`src/rtl/vend_pkg.sv`:
```
// Shared state encoding and default datapath/price constants for the vending
// machine credit controller.
package vend_pkg;

  typedef enum logic [1:0] {
    IDLE   = 2'd0,
    ADD    = 2'd1,
    DISP   = 2'd2,
    REFUND = 2'd3
  } vend_state_e;

  localparam int W_DEF       = 8;
  localparam int PRICE0_DEF  = 50;
  localparam int PRICE1_DEF  = 75;
  localparam int PRICE2_DEF  = 100;
  localparam int PRICE3_DEF  = 150;
  localparam int TIMEOUT_DEF = 200;

endpackage

```
`src/rtl/vend_price_lut.sv`:
```
// Combinational product-select to price lookup.
module vend_price_lut
  import vend_pkg::*;
#(
  parameter int W      = W_DEF,
  parameter int PRICE0 = PRICE0_DEF,
  parameter int PRICE1 = PRICE1_DEF,
  parameter int PRICE2 = PRICE2_DEF,
  parameter int PRICE3 = PRICE3_DEF
) (
  input  logic [1:0]   sel_i,
  output logic [W-1:0] price_o
);

  always_comb begin
    price_o = W'(PRICE0);
    case (sel_i)
      2'd0:    price_o = W'(PRICE0);
      2'd1:    price_o = W'(PRICE1);
      2'd2:    price_o = W'(PRICE2);
      default: price_o = W'(PRICE3);
    endcase
  end

endmodule

```
`src/rtl/vend_controller.sv`:
```
// Coin-credit sequencing controller: coin edge capture, saturating credit add,
// buy/cancel resolution against the price table and inactivity refund.
module vend_controller
  import vend_pkg::*;
#(
  parameter int W       = W_DEF,
  parameter int PRICE0  = PRICE0_DEF,
  parameter int PRICE1  = PRICE1_DEF,
  parameter int PRICE2  = PRICE2_DEF,
  parameter int PRICE3  = PRICE3_DEF,
  parameter int TIMEOUT = TIMEOUT_DEF
) (
  input  logic         clk,
  input  logic         rst,
  input  logic         coin_n,
  input  logic [W-1:0] coin_val,
  input  logic [1:0]   sel,
  input  logic         buy,
  input  logic         cancel,
  output logic [W-1:0] credit,
  output logic         dispense,
  output logic [1:0]   prod_out,
  output logic [W-1:0] change,
  output logic         change_valid,
  output logic         coin_reject,
  output logic         no_credit,
  output logic         busy
);

  localparam int CNT_W = (TIMEOUT > 2) ? $clog2(TIMEOUT) : 1;
  localparam logic [CNT_W-1:0] CNT_LAST = CNT_W'(TIMEOUT - 2);

  vend_state_e      state_q, state_d;
  logic [W-1:0]     credit_q, credit_d;
  logic             coin_prev_q, coin_prev_d;
  logic             coin_pend_q, coin_pend_d;
  logic [W-1:0]     coin_reg_q, coin_reg_d;
  logic [1:0]       sel_q, sel_d;
  logic [CNT_W-1:0] cnt_q, cnt_d;
  logic             dispense_q, dispense_d;
  logic [1:0]       prod_q, prod_d;
  logic [W-1:0]     change_q, change_d;
  logic             change_valid_q, change_valid_d;
  logic             coin_reject_q, coin_reject_d;
  logic             no_credit_q, no_credit_d;

  logic [1:0]       lut_sel;
  logic [W-1:0]     price;
  logic [W:0]       sum;
  logic             coin_edge;

  // In DISP the latched selection prices the change; in IDLE the live select does.
  assign lut_sel = (state_q == DISP) ? sel_q : sel;

  vend_price_lut #(
    .W      (W),
    .PRICE0 (PRICE0),
    .PRICE1 (PRICE1),
    .PRICE2 (PRICE2),
    .PRICE3 (PRICE3)
  ) u_price_lut (
    .sel_i   (lut_sel),
    .price_o (price)
  );

  assign coin_edge = coin_prev_q & ~coin_n;
  assign sum       = {1'b0, credit_q} + {1'b0, coin_reg_q};

  always_comb begin
    state_d        = state_q;
    credit_d       = credit_q;
    coin_prev_d    = coin_n;
    coin_pend_d    = coin_pend_q;
    coin_reg_d     = coin_reg_q;
    sel_d          = sel_q;
    cnt_d          = '0;
    dispense_d     = 1'b0;
    prod_d         = prod_q;
    change_d       = change_q;
    change_valid_d = 1'b0;
    coin_reject_d  = 1'b0;
    no_credit_d    = 1'b0;

    // A pending coin blocks further captures until ADD consumes it.
    if (coin_pend_q) begin
      if (state_q == ADD) begin
        coin_pend_d = 1'b0;
      end
    end else if (coin_edge) begin
      coin_pend_d = 1'b1;
      coin_reg_d  = coin_val;
    end

    case (state_q)
      IDLE: begin
        if (cancel && (credit_q != '0)) begin
          state_d = REFUND;
        end else if (buy) begin
          if (credit_q >= price) begin
            state_d = DISP;
            sel_d   = sel;
          end else begin
            no_credit_d = 1'b1;
          end
        end else if (coin_pend_q) begin
          state_d = ADD;
        end else if (credit_q != '0) begin
          if (cnt_q == CNT_LAST) begin
            state_d = REFUND;
          end else begin
            cnt_d = cnt_q + CNT_W'(1);
          end
        end
      end
      ADD: begin
        if (sum[W]) begin
          coin_reject_d = 1'b1;
        end else begin
          credit_d = sum[W-1:0];
        end
        state_d = IDLE;
      end
      DISP: begin
        dispense_d     = 1'b1;
        prod_d         = sel_q;
        change_d       = credit_q - price;
        change_valid_d = 1'b1;
        credit_d       = '0;
        state_d        = IDLE;
      end
      default: begin
        change_d       = credit_q;
        change_valid_d = 1'b1;
        credit_d       = '0;
        state_d        = IDLE;
      end
    endcase
  end

  always_ff @(posedge clk or negedge rst) begin
    if (!rst) begin
      state_q        <= IDLE;
      credit_q       <= '0;
      coin_prev_q    <= 1'b1;
      coin_pend_q    <= 1'b0;
      coin_reg_q     <= '0;
      sel_q          <= '0;
      cnt_q          <= '0;
      dispense_q     <= 1'b0;
      prod_q         <= '0;
      change_q       <= '0;
      change_valid_q <= 1'b0;
      coin_reject_q  <= 1'b0;
      no_credit_q    <= 1'b0;
    end else begin
      state_q        <= state_d;
      credit_q       <= credit_d;
      coin_prev_q    <= coin_prev_d;
      coin_pend_q    <= coin_pend_d;
      coin_reg_q     <= coin_reg_d;
      sel_q          <= sel_d;
      cnt_q          <= cnt_d;
      dispense_q     <= dispense_d;
      prod_q         <= prod_d;
      change_q       <= change_d;
      change_valid_q <= change_valid_d;
      coin_reject_q  <= coin_reject_d;
      no_credit_q    <= no_credit_d;
    end
  end

  assign credit       = credit_q;
  assign dispense     = dispense_q;
  assign prod_out     = prod_q;
  assign change       = change_q;
  assign change_valid = change_valid_q;
  assign coin_reject  = coin_reject_q;
  assign no_credit    = no_credit_q;
  assign busy         = (state_q != IDLE);

endmodule

```
`config.mk`:
```
export PLATFORM = ihp-sg13g2
export DESIGN_NAME = vend_controller
export DESIGN_NICKNAME = d
export VERILOG_FILES = /design/src/rtl/vend_pkg.sv /design/src/rtl/vend_price_lut.sv /design/src/rtl/vend_controller.sv
export SDC_FILE = /design/constraint.sdc
export NUM_CORES = 1
export LEC_CHECK = 0
export BUFFER_PORTS_ARGS = -buffer_cell sg13g2_buf_1
export CAP_MARGIN = 20
export CORE_ASPECT_RATIO = 0.8
export CORE_UTILIZATION = 59
export CTS_BUF_LIST = sg13g2_buf_2 sg13g2_buf_4 sg13g2_buf_8
export CTS_CLUSTER_DIAMETER = 50
export DETAILED_ROUTE_END_ITERATION = 12
export GPL_ROUTABILITY_DRIVEN = 0
export PLACE_DENSITY = 0.87
export SETUP_SLACK_MARGIN = 0.15
export SKIP_LAST_GASP = 1
export SLEW_MARGIN = 20
export SYNTH_ARGS = -nofsm -noshare
export SYNTH_HDL_FRONTEND = slang
export SYNTH_HIERARCHICAL = 1
export SYNTH_SLANG_ARGS = --single-unit
export TNS_END_PERCENT = 30
```
`constraint.sdc`:
```
create_clock -name clk -period 2.7 [get_ports clk]
set_clock_uncertainty 0.05 [all_clocks]
set_input_delay 0.27 -clock clk [delete_from_list [all_inputs] [get_ports clk]]
set_output_delay 0.27 -clock clk [all_outputs]
set_load 0.02 [all_outputs]
```
# ---- Word level (Yosys, flattened, before mapping)
# Cells that the tools add are included.
dict set report word_totals {
  reg_bits 44
}
dict set report op_classes {
  add_sub_neg 3
  n_lt_le_gt_ge 1
  n_eq_ne 9
  mux 29
  bitwise 5
  reduce_logical 10
}
# operator count
set ops {}
lappend ops {{two-way mux 8 bit} 7}
lappend ops {{one-hot mux 8 bit (2 select lines)} 2}
lappend ops {{one-hot mux 8 bit (3 select lines)} 1}
lappend ops {{two-way mux 2 bit} 8}
lappend ops {{two-way mux 1 bit} 11}
lappend ops {{inequality test 5 bit (second input constant)} 2}
lappend ops {{adder 8 x 8 -> 9 bit} 1}
lappend ops {{adder 8 x 1 -> 8 bit (second input constant)} 1}
lappend ops {{== test 8 bit (second input constant)} 1}
lappend ops {{greater-or-equal comparator 8 bit} 1}
lappend ops {{nonzero test 8 bit} 1}
lappend ops {{subtractor 8 bit} 1}
lappend ops {{== test 2 x 1 -> 1 bit (second input constant)} 2}
lappend ops {{== test 2 bit (second input constant)} 2}
lappend ops {{logical NOT 2 bit} 2}
lappend ops {{inequality test 4 bit (second input constant)} 1}
lappend ops {{inverter 1 bit} 4}
lappend ops {{AND reduction 2 bit} 2}
lappend ops {{AND reduction 4 bit} 1}
lappend ops {{AND reduction 3 bit} 1}
lappend ops {{inequality test 2 bit (second input constant)} 1}
lappend ops {{nonzero test 2 bit} 1}
lappend ops {{OR reduction 2 bit} 1}
lappend ops {{bitwise AND 1 bit} 1}
lappend ops {{logical AND 1 bit} 1}

# ---- Logic depth before layout (Yosys ltp)
# Gate-level depths: netlist of run 1.
dict set report logic_depth {
  ltp_word 9
  ltp_mapped 13
  mapped_depth_nobuf 11
}

# ---- Modules after synthesis
# Netlist of run 1, hierarchy kept.
# module instances cells_each area_each_um2 seq_area_each_um2
set modules_own_cells {}
lappend modules_own_cells {vend_controller 1 299 4757.4 2155.5}
lappend modules_own_cells {vend_price_lut 1 8 76.2 0.0}

# ---- Worst setup path before layout of run 1
# Ideal clock, no wire load.
dict set report synth_path {
  path_kind {reg-to-reg}
  from {register state_q[1]}
  to {register sel_q[0]}
  setup_ns 0.118
  arrival_ns 2.019
  required_time_ns 2.532
  path_slack_ns 0.513
  stages_incl_launch_ff 13
  path_buffers 1
  cell_sequence {dfrbpq_1 -> buf_4 -> nor2b_1 -> mux2_1 -> nand2b_1 -> nand2b_1 -> a221oi_1 -> a21oi_1 -> o21ai_1 -> nand3_1 -> o21ai_1 -> a21oi_1 -> mux2_1}
}
dict set report synth_between {
  elab_chain_len 6
}
# element line
set synth_lines {}
lappend synth_lines {{from (decl)} vend_controller.sv:33} ;# vend_state_e state_q, state_d;
lappend synth_lines {{from (signal assigned)} vend_controller.sv:156} ;# state_q <= state_d;
lappend synth_lines {{== test 2 bit *} vend_controller.sv:53} ;# assign lut_sel = (state_q == DISP) ? sel_q : sel;
lappend synth_lines {{two-way mux 2 bit *} vend_controller.sv:53}
lappend synth_lines {{named net lut_sel[0]} vend_controller.sv:47} ;# logic [1:0] lut_sel;
lappend synth_lines {{== test 2 bit (tied with other cells)} vend_price_lut.sv:17} ;# case (sel_i)
lappend synth_lines {{one-hot mux 8 bit (3 select lines) *} vend_price_lut.sv:17}
lappend synth_lines {{named net price[1]} vend_controller.sv:48} ;# logic [W-1:0] price;
lappend synth_lines {{greater-or-equal comparator 8 bit *} vend_controller.sv:99} ;# if (credit_q >= price) begin
lappend synth_lines {{AND reduction 4 bit (no line) *} -}
lappend synth_lines {{to (signal assigned)} vend_controller.sv:161} ;# sel_q <= sel_d;
lappend synth_lines {{to (decl)} vend_controller.sv:38} ;# logic [1:0] sel_q, sel_d;
# Mark *: on every way through the listed nets, which the timed path passes. The rest lies on a longest branch.
# A chain may end at the register's enable or synchronous reset.

# ---- Final worst setup path of run 1
dict set report layout_path {
  from {register state_q[1]}
  to {register sel_q[1]}
}
# The elaborated chain is that of the path after synthesis.

==> out/qor.txt, run 1 <==
status -> completed
Pleak -> 0.197 uW
largest net degree at the start of global routing -> 9
HP Class -> in2reg
net count after synthesis -> 322
tapcell count -> 0
pins over their fanout limit -> 0
Primary FF master, synth -> dfrbpq_1
Synth cell types -> 30
main area contributors after synthesis -> dfrbpq_1, xnor2_1, mux2_1, nor2_1, a21oi_1
top cell type's share of synthesized area -> 0.446
layout cell share with drive strength beyond 1 -> 0.0436
Sequential Power Share -> 0.490
I/O Buffers -> 37
CP max FO -> 8
initial core utilization -> 0.604
# DRC -> 0
Final ANT Viol Nets -> 0
DR vias/cell -> 6.14
die area -> 15800 um2
setup violators final -> 0
Crit Path Category -> reg2reg
Tot Pwr -> 2700 uW
area growth from synthesis to layout -> 8.82%
DRT iter0 DRCs -> 194
most frequent cells after synthesis -> dfrbpq_1, nor2_1, a21oi_1
max cap viols -> 0
DR WL Metal4 -> 296 um
sequential share of the synthesized area -> 0.446
warnings from Yosys -> 4
Slew Viols, Final -> 0
clock buffer depth -> 2
die height -> 116 um
post-DR wirelength/cell -> 21.7 um
Row Count -> 21
routed length on Metal3 -> 3610 um
most common cell in the netlist -> dfrbpq_1
I/O pins -> 38
Syn Area/Cell -> 15.7 um2
Post-Syn Area -> 4830 um2
Crit. End Element -> flip-flop
CTS Buf Count -> 9
biggest area consumer among synthesized cells -> dfrbpq_1
PwrDens -> 514 nW/um2
Worst-Margin Slew -> 304 ps
Sw Pwr -> 903 uW
internal power component -> 1800 uW
Clock Root Buffer -> buf_4
DRT Pass-1 Iters -> 4
Total Nets Final -> 380
sw frac -> 0.334
clock period minus worst slack -> 2330 ps
htree depth -> 3
filler cell count -> 401
Hold Buf Count CTS -> 0
clock sinks -> 44
post-route clock period utilization -> 0.864
core box area -> 8000 um2
#FFs+latches synth -> 44
number of global-route vias before repair -> 2305
setup_tns -> 0 ps
fin util -> 0.657
initial antenna violation count -> 0
Critical-path top delay cell -> mux2_1
Max Clk Rate -> 428 MHz
type of origin of the critical path -> flip-flop
Total Wirelength -> 7950 um
Post-DP HPWL -> 6270 um
global route overflow -> 0
CP arrival -> 2390 ps
combinational power share -> 0.409
slew margin rel. -> 0.879
Peak VDD IR -> 6.16 mV
number of standard cells after synthesis -> 307
CP peak stage delay -> 290 ps
cell mode on critical path -> a21oi_1
Clock power frac -> 0.100
unrepaired setup endpoints after global routing -> false
CTS tree -> done
overall global routing resource usage -> 0.0731
via count -> 2252
Metal2 WL -> 4040 um
Worst-Skew Late Latency -> 230 ps
cell chain of the critical path -> nor2b_2 > mux2_1 > nor2b_1 > nor2b_1 > a221oi_1 > a21oi_1 > o21ai_1 > a21oi_1 > o21ai_1 > a21oi_1 > mux2_1
die width -> 136 um
WP data required -> 2760 ps
ANT cells -> 0
first-pass GRT wire length -> 13400 um
Final Hold Fails -> 0
Worst-path clk slew -> 50 ps
## state kept, by name (all words and copies together), names as in the netlist
signal,count
coin_reject,1
sel_q,2
state_q,2
prod_out,2
cnt_q,8
change,8
dispense,1
no_credit,1
change_valid,1
credit,8
coin_pend_q,1
coin_prev_q,1
coin_reg_q,8
## final cells by class
class                      count  area, um2  area share
timing repair buffer          60        435      0.0828
clock inverter                 4       21.8     0.00414
clock buffer                   9        131      0.0248
inverter                      19        103      0.0197
sequential                    44       2160       0.410
multi-input combinational    231       2410       0.459
## per-layer routing
metal / part of all wire / global-route usage / vias to the layer above
Metal1: - / - / 1198
Metal2: 0.51 / 0.176 / 996
Metal3: 0.45 / 0.122 / 58
Metal4: 0.037 / 0 / 0
Metal5: 0 / 0 / -
## worst paths after layout
path | slack, ps | cells past startpoint | to | from
setup / recovery | 370 | 11 | sel_q[1] | state_q[1]
hold / removal | 120 | 2 | coin_prev_q | coin_n
setup reg to reg | 370 | 11 | sel_q[1] | state_q[1]
hold reg to reg | 250 | 2 | change[0] | change[0]
max in group asynchronous | 1860 | 3 | coin_reg_q[0] | rst
min in group asynchronous | 280 | 1 | coin_reject | rst
## critical path: cells and delay by family (launching register included)
kind	cells	cell delay, ps
flip-flops	1	200
multiplexers	2	470
AO/OA/AOI/OAI	6	840
AND/OR/NAND/NOR	3	640
## power by group through the flow
stage               clock network, uW  registers [uW]  logic (uW)
finish                            271            1330        1110
global route                      304            1350        1240
CTS                               280            1330        1090
detailed placement                  0            1340        1080
global placement                    0            1330        1050
floorplan                           0            1380         810
## through the flow
stage	hold slack (ps)	cells	area, um2	setup WS (ps)
after CTS	109	363	5230	252
after floorplan	164	307	4830	513
after global routing	108	367	5260	117
after global placement	233	350	5070	456
after detailed placement	235	350	5070	271
final	117	367	5260	366
## repair_timing
action | 4_1_cts | 5_1_grt
setup buffers | 0 | 4
setup endpoints to repair | 0 | 5
resized for setup | 0 | 1
## placed cells by master, fill, tap and decap left out, drive strengths merged, types with 10 or more instances in the layout
master,count
mux2,15
xnor2,23
nand3,14
nor3,10
dfrbpq,44
o21ai,22
nor2b,11
nor2,36
a21oi,27
nand2b,16
nand2,21
inv,23
buf,69
## cell families after synthesis
logic type | share of synthesized area
flip-flops | 0.446
AO/OA/AOI/OAI | 0.125
multiplexers | 0.0563
AND/OR/NAND/NOR | 0.233
buffers and inverters | 0.0556
XOR/XNOR | 0.0841
Power figures use the tool's default switching activity.
==> run 2, diff against run 1 <==
--- a/config.mk
+++ b/config.mk
@@ -8,12 +8,12 @@
 export BUFFER_PORTS_ARGS = -buffer_cell sg13g2_buf_1
 export CAP_MARGIN = 20
 export CORE_ASPECT_RATIO = 0.8
-export CORE_UTILIZATION = 59
+export CORE_UTILIZATION = 32
 export CTS_BUF_LIST = sg13g2_buf_2 sg13g2_buf_4 sg13g2_buf_8
 export CTS_CLUSTER_DIAMETER = 50
 export DETAILED_ROUTE_END_ITERATION = 12
 export GPL_ROUTABILITY_DRIVEN = 0
-export PLACE_DENSITY = 0.87
+export PLACE_DENSITY = 0.53
 export SETUP_SLACK_MARGIN = 0.15
 export SKIP_LAST_GASP = 1
 export SLEW_MARGIN = 20
==> out/qor.txt, run 2 (synthesized netlist as in run 1, its figures left out) <==
number of global-route vias before repair -> 2275 (was 2305)
I/O pins -> 38 (unchanged)
status -> completed (unchanged)
clock period minus worst slack -> 2280 ps (was 2330 ps)
first-pass GRT wire length -> 13800 um (was 13400 um)
area of the multi-input gates -> 2410 um2 (unchanged)
FF-to-FF Start -> state_q[1] (unchanged)
Crit Path Category -> reg2reg (unchanged)
setup_tns -> 0 ps (unchanged)
overall global routing resource usage -> 0.0477 (was 0.0731)
Hold Buf Count CTS -> 0 (unchanged)
area growth from synthesis to layout -> 8.26% (was 8.82%)
initial core utilization -> 0.334 (was 0.604)
Total Nets Final -> 376 (was 380)
Crit. End Element -> flip-flop (unchanged)
Clock Root Buffer -> buf_4 (unchanged)
DRT Pass-1 Iters -> 4 (unchanged)
post-route clock period utilization -> 0.846 (was 0.864)
global route overflow -> 0 (unchanged)
setup violators final -> 0 (unchanged)
CP arrival -> 2350 ps (was 2390 ps)
unrepaired setup endpoints after global routing -> false (unchanged)
clock buffer depth -> 2 (unchanged)
Pleak -> 0.592 uW (was 0.197 uW)
largest net degree at the start of global routing -> 9 (unchanged)
Post-Layout Cell Count -> 363 (was 367)
flop2flop setup slack -> 420 ps (was 370 ps)
Slew Viols, Final -> 0 (unchanged)
CP max FO -> 8 (unchanged)
Worst-Skew Late Latency -> 230 ps (about the same)
most frequent cells in the layout -> buf_1, dfrbpq_1, nor2_1, a21oi_1 (unchanged)
die height -> 145 um (was 116 um)
pins over their fanout limit -> 0 (unchanged)
core box area -> 14500 um2 (was 8000 um2)
hold slack -> 108 ps (was 117 ps)
post-DR wirelength/cell -> 24.1 um (was 21.7 um)
die area -> 25000 um2 (was 15800 um2)
CTS tree -> done (unchanged)
DRT iter0 DRCs -> 93 (was 194)
max cap viols -> 0 (unchanged)
Post-DP HPWL -> 6810 um (was 6270 um)
type of origin of the critical path -> flip-flop (unchanged)
Worst-path clk slew -> 50 ps (about the same)
worst setup path end -> sel_q[1] (unchanged)
# DRC -> 0 (unchanged)
slew margin rel. -> 0.789 (was 0.879)
CP Launch Point -> state_q[1] (unchanged)
Row Count -> 28 (was 21)
filler cell count -> 955 (was 401)
initial antenna violation count -> 0 (unchanged)
DR vias/cell -> 6.04 (was 6.14)
Peak VDD IR -> 4.58 mV (was 6.16 mV)
commonest non-fill, non-tap cell in the layout -> buf_1 (unchanged)
clock sinks -> 44 (unchanged)
WP data required -> 2770 ps (was 2760 ps)
layout cell share with drive strength beyond 1 -> 0.0468 (was 0.0436)
Final Hold Fails -> 0 (unchanged)
Total Wirelength -> 8730 um (was 7950 um)
FF/Latch Area -> 2160 um2 (unchanged)
htree depth -> 3 (unchanged)
Max Clk Rate -> 438 MHz (was 428 MHz)
Reg2Reg Depth -> 11 (unchanged)
via count -> 2194 (was 2252)
reg2reg end -> sel_q[1] (unchanged)
tapcell count -> 0 (unchanged)
die width -> 172 um (was 136 um)
CTS Buf Count -> 9 (unchanged)
PwrDens -> 516 nW/um2 (was 514 nW/um2)
I/O Buffers -> 37 (unchanged)
Worst-Margin Slew -> 528 ps (was 304 ps)
Tot Pwr -> 2700 uW (about the same)
HP Class -> in2reg (unchanged)
Cells after DPL -> 350 (unchanged)
Final ANT Viol Nets -> 0 (unchanged)
ANT cells -> 0 (unchanged)
-- run 2: cell types whose count changed in the layout (fill, tap and decap cells not counted), sizes merged --
cell and change:
buf -4
-- run 2: worst max-delay path, cell delays in order (launching register included) --
cell and delay, ps:
dfrbpq_1 190, nor2b_2 180, mux2_1 280, nor2b_1 220
nor2b_1 220, a221oi_1 130, a21oi_1 130, o21ai_1 170
a21oi_1 150, o21ai_1 120, a21oi_1 150, mux2_1 180
-- run 2: layout make-up --
class | instances | share of cell area
clock buffer | 9 | 0.0250
clock inverter | 4 | 0.00416
timing repair buffer | 56 | 0.0780
multi-input combinational | 231 | 0.461
sequential | 44 | 0.412
inverter | 19 | 0.0198
-- run 2: power by group --
group	switching (uW)	total [uW]	internal [uW]
combinational	629	1090	465
sequential	124	1320	1200
clock	154	281	127
-- run 2: worst min-delay path by stage --
stage	startpoint	endpoint	slack [ps]	cells past startpoint
finish	coin_n	coin_prev_q	110	2
global route	coin_n	coin_prev_q	90	2
CTS	coin_n	coin_prev_q	100	2
detailed placement	change[4]	change[4]	240	2
global placement	change[4]	change[4]	230	2
floorplan	state_q[1]	change_valid	160	0
-- run 2: metal layers --
layer | global-route usage | wire length, um | up-vias
Metal3 | 0.0845 | 4280 | 10
Metal2 | 0.108 | 4430 | 996
Metal5 | 0 | 0 | -
Metal1 | - | - | 1188
Metal4 | 0 | 22 | 0
-- run 2: what timing repair did --
action | 4_1_cts | 5_1_grt
setup endpoints to repair | 0 | 3
resized for setup | 0 | 1
setup buffers | 0 | 0
-- run 2: per-stage QoR --
stage | area [um2] | worst slack, ps | utilization
2_1_floorplan | 4830 | 513 | -
3_3_place_gp | 5080 | 385 | 0.351
3_5_place_dp | 5080 | 327 | 0.351
4_1_cts | 5230 | 314 | 0.361
5_1_grt | 5230 | 169 | 0.361
6_report | 5230 | 415 | 0.361
==> run 3, diff against run 2 <==
--- a/config.mk
+++ b/config.mk
@@ -13,7 +13,7 @@
 export CTS_CLUSTER_DIAMETER = 50
 export DETAILED_ROUTE_END_ITERATION = 12
 export GPL_ROUTABILITY_DRIVEN = 0
-export PLACE_DENSITY = 0.53
+export PLACE_DENSITY = 0.55
 export SETUP_SLACK_MARGIN = 0.15
 export SKIP_LAST_GASP = 1
 export SLEW_MARGIN = 20
==> constraint.sdc (replaced) <==
create_clock -name clk -period 2.05 [get_ports clk]
set_clock_uncertainty 0.05 [all_clocks]
set_input_delay 0.205 -clock clk [delete_from_list [all_inputs] [get_ports clk]]
set_output_delay 0.205 -clock clk [all_outputs]
set_load 0.02 [all_outputs]
==> out/qor.txt, run 3 (synthesized netlist as in run 1, its figures left out) <==
status -> completed (unchanged)
CTS Buf Count -> 9 (unchanged)
ANT cells -> 0 (unchanged)
number of global-route vias before repair -> 2376 (was 2275)
CP arrival -> 2050 ps (was 2350 ps)
via count -> 2316 (was 2194)
global route overflow -> 0 (unchanged)
core box area -> 14500 um2 (unchanged)
layout cell share with drive strength beyond 1 -> 0.0838 (was 0.0468)
slew margin rel. -> 0.736 (was 0.789)
Row Count -> 28 (unchanged)
most frequent cells in the layout -> buf_1, dfrbpq_1, nor2_1, inv_1, xnor2_1 (was buf_1, dfrbpq_1, nor2_1, a21oi_1)
final instance area -> 5520 um2 (was 5230 um2)
htree depth -> 3 (unchanged)
die height -> 145 um (unchanged)
Slew Viols, Final -> 0 (unchanged)
Total Wirelength -> 9370 um (was 8730 um)
Final ANT Viol Nets -> 0 (unchanged)
clock sinks -> 44 (unchanged)
CTS tree -> done (unchanged)
worst setup margin -> 70.7 ps (was 415 ps)
Post-Place Cell Area -> 5150 um2 (was 5080 um2)
PwrDens -> 683 nW/um2 (was 516 nW/um2)
die area -> 25000 um2 (unchanged)
HP Class -> in2reg (unchanged)
I/O Buffers -> 37 (unchanged)
DRT iter0 DRCs -> 106 (was 93)
overall global routing resource usage -> 0.0520 (was 0.0477)
DR vias/cell -> 5.88 (was 6.04)
pins over their fanout limit -> 0 (unchanged)
Pleak -> 0.574 uW (was 0.592 uW)
commonest non-fill, non-tap cell in the layout -> buf_1 (unchanged)
WP data required -> 2120 ps (was 2770 ps)
Post-DP HPWL -> 7150 um (was 6810 um)
setup violators final -> 0 (unchanged)
Peak VDD IR -> 9.08 mV (was 4.58 mV)
Worst-Skew Late Latency -> 240 ps (was 230 ps)
unrepaired setup endpoints after global routing -> true (was false)
clock buffer depth -> 2 (unchanged)
Setup WS pre-CTS -> 59.8 ps (was 327 ps)
Worst-Margin Slew -> 662 ps (was 528 ps)
Worst-path clk slew -> 50 ps (about the same)
Crit. End Element -> flip-flop (unchanged)
first-pass GRT wire length -> 14700 um (was 13800 um)
post-route clock period utilization -> 0.965 (was 0.846)
die width -> 172 um (unchanged)
area growth from synthesis to layout -> 14.2% (was 8.26%)
Max Clk Rate -> 505 MHz (was 438 MHz)
I/O pins -> 38 (unchanged)
tapcell count -> 0 (unchanged)
Final Hold Fails -> 0 (unchanged)
max cap viols -> 0 (unchanged)
post-DR wirelength/cell -> 23.8 um (was 24.1 um)
Clock Root Buffer -> buf_4 (unchanged)
clock period minus worst slack -> 1980 ps (was 2280 ps)
largest net degree at the start of global routing -> 9 (unchanged)
type of origin of the critical path -> flip-flop (unchanged)
Crit Path Category -> reg2reg (unchanged)
setup_tns -> 0 ps (unchanged)
DRT Pass-1 Iters -> 4 (unchanged)
CP max FO -> 5 (was 8)
initial antenna violation count -> 0 (unchanged)
initial core utilization -> 0.334 (unchanged)
# DRC -> 0 (unchanged)
Total Nets Final -> 404 (was 376)
-- run 3: final timing paths --
check	from	end	depth (start not counted)	slack (ps)
max	state_q[1]	sel_q[0]	12	70
max in group asynchronous	rst	credit[6]	3	1210
min in group asynchronous	rst	prod_out[0]	1	270
max reg2reg	state_q[1]	sel_q[0]	12	70
min reg2reg	change[6]	change[6]	2	250
min	coin_n	coin_prev_q	2	40
-- run 3: worst max-delay path: stages, from the launching register on --
cell      delay (ps)
dfrbpq_2         190
nor2b_2          130
mux2_2           210
nand2b_1         110
buf_2             90
nor2b_2           90
a221oi_1         170
a21oi_2           80
o21ai_1          180
a21oi_2          110
o21ai_1          190
a21oi_2          130
mux2_1           140
-- run 3: area by class of cell --
type / instances / area (um2)
Fill cell: 959 / 8960
Multi-Input combinational cell: 231 / 2460
Sequential cell: 44 / 2160
Timing Repair Buffer: 84 / 619
Clock buffer: 12 / 158
Inverter: 19 / 103
Clock inverter: 4 / 21.8
-- run 3: power by group --
group | switching (uW) | internal (uW) | total (uW)
Clock | 212 | 195 | 407
Sequential | 161 | 1580 | 1740
Combinational | 909 | 708 | 1620
Total | 1280 | 2490 | 3770
-- run 3: what timing repair did --
item,in CTS,in global routing
hold buffers,0,0
endpoints found under the hold margin,0,0
setup buffers,14,6
resized for setup,1,9
pin swaps,5,7
setup endpoints to repair,6,15
-- run 3: routing by layer --
metal | share of wire | routed length (um) | GRT usage
Metal2 | 0.50 | 4660 | 0.117
Metal4 | 0.013 | 124 | 0
Metal3 | 0.49 | 4590 | 0.0929
Metal5 | 0 | 0 | 0
-- run 3: per-stage QoR --
step                      hold WS [ps]   util  total power [uW]  cells
after floorplan                    172      -              2900    307
after global placement             234  0.356              3250    358
after detailed placement           237  0.356              3260    358
after CTS                         31.3  0.375              3730    388
after global routing              33.4  0.381              4040    394
final                             39.1  0.381              3770    394
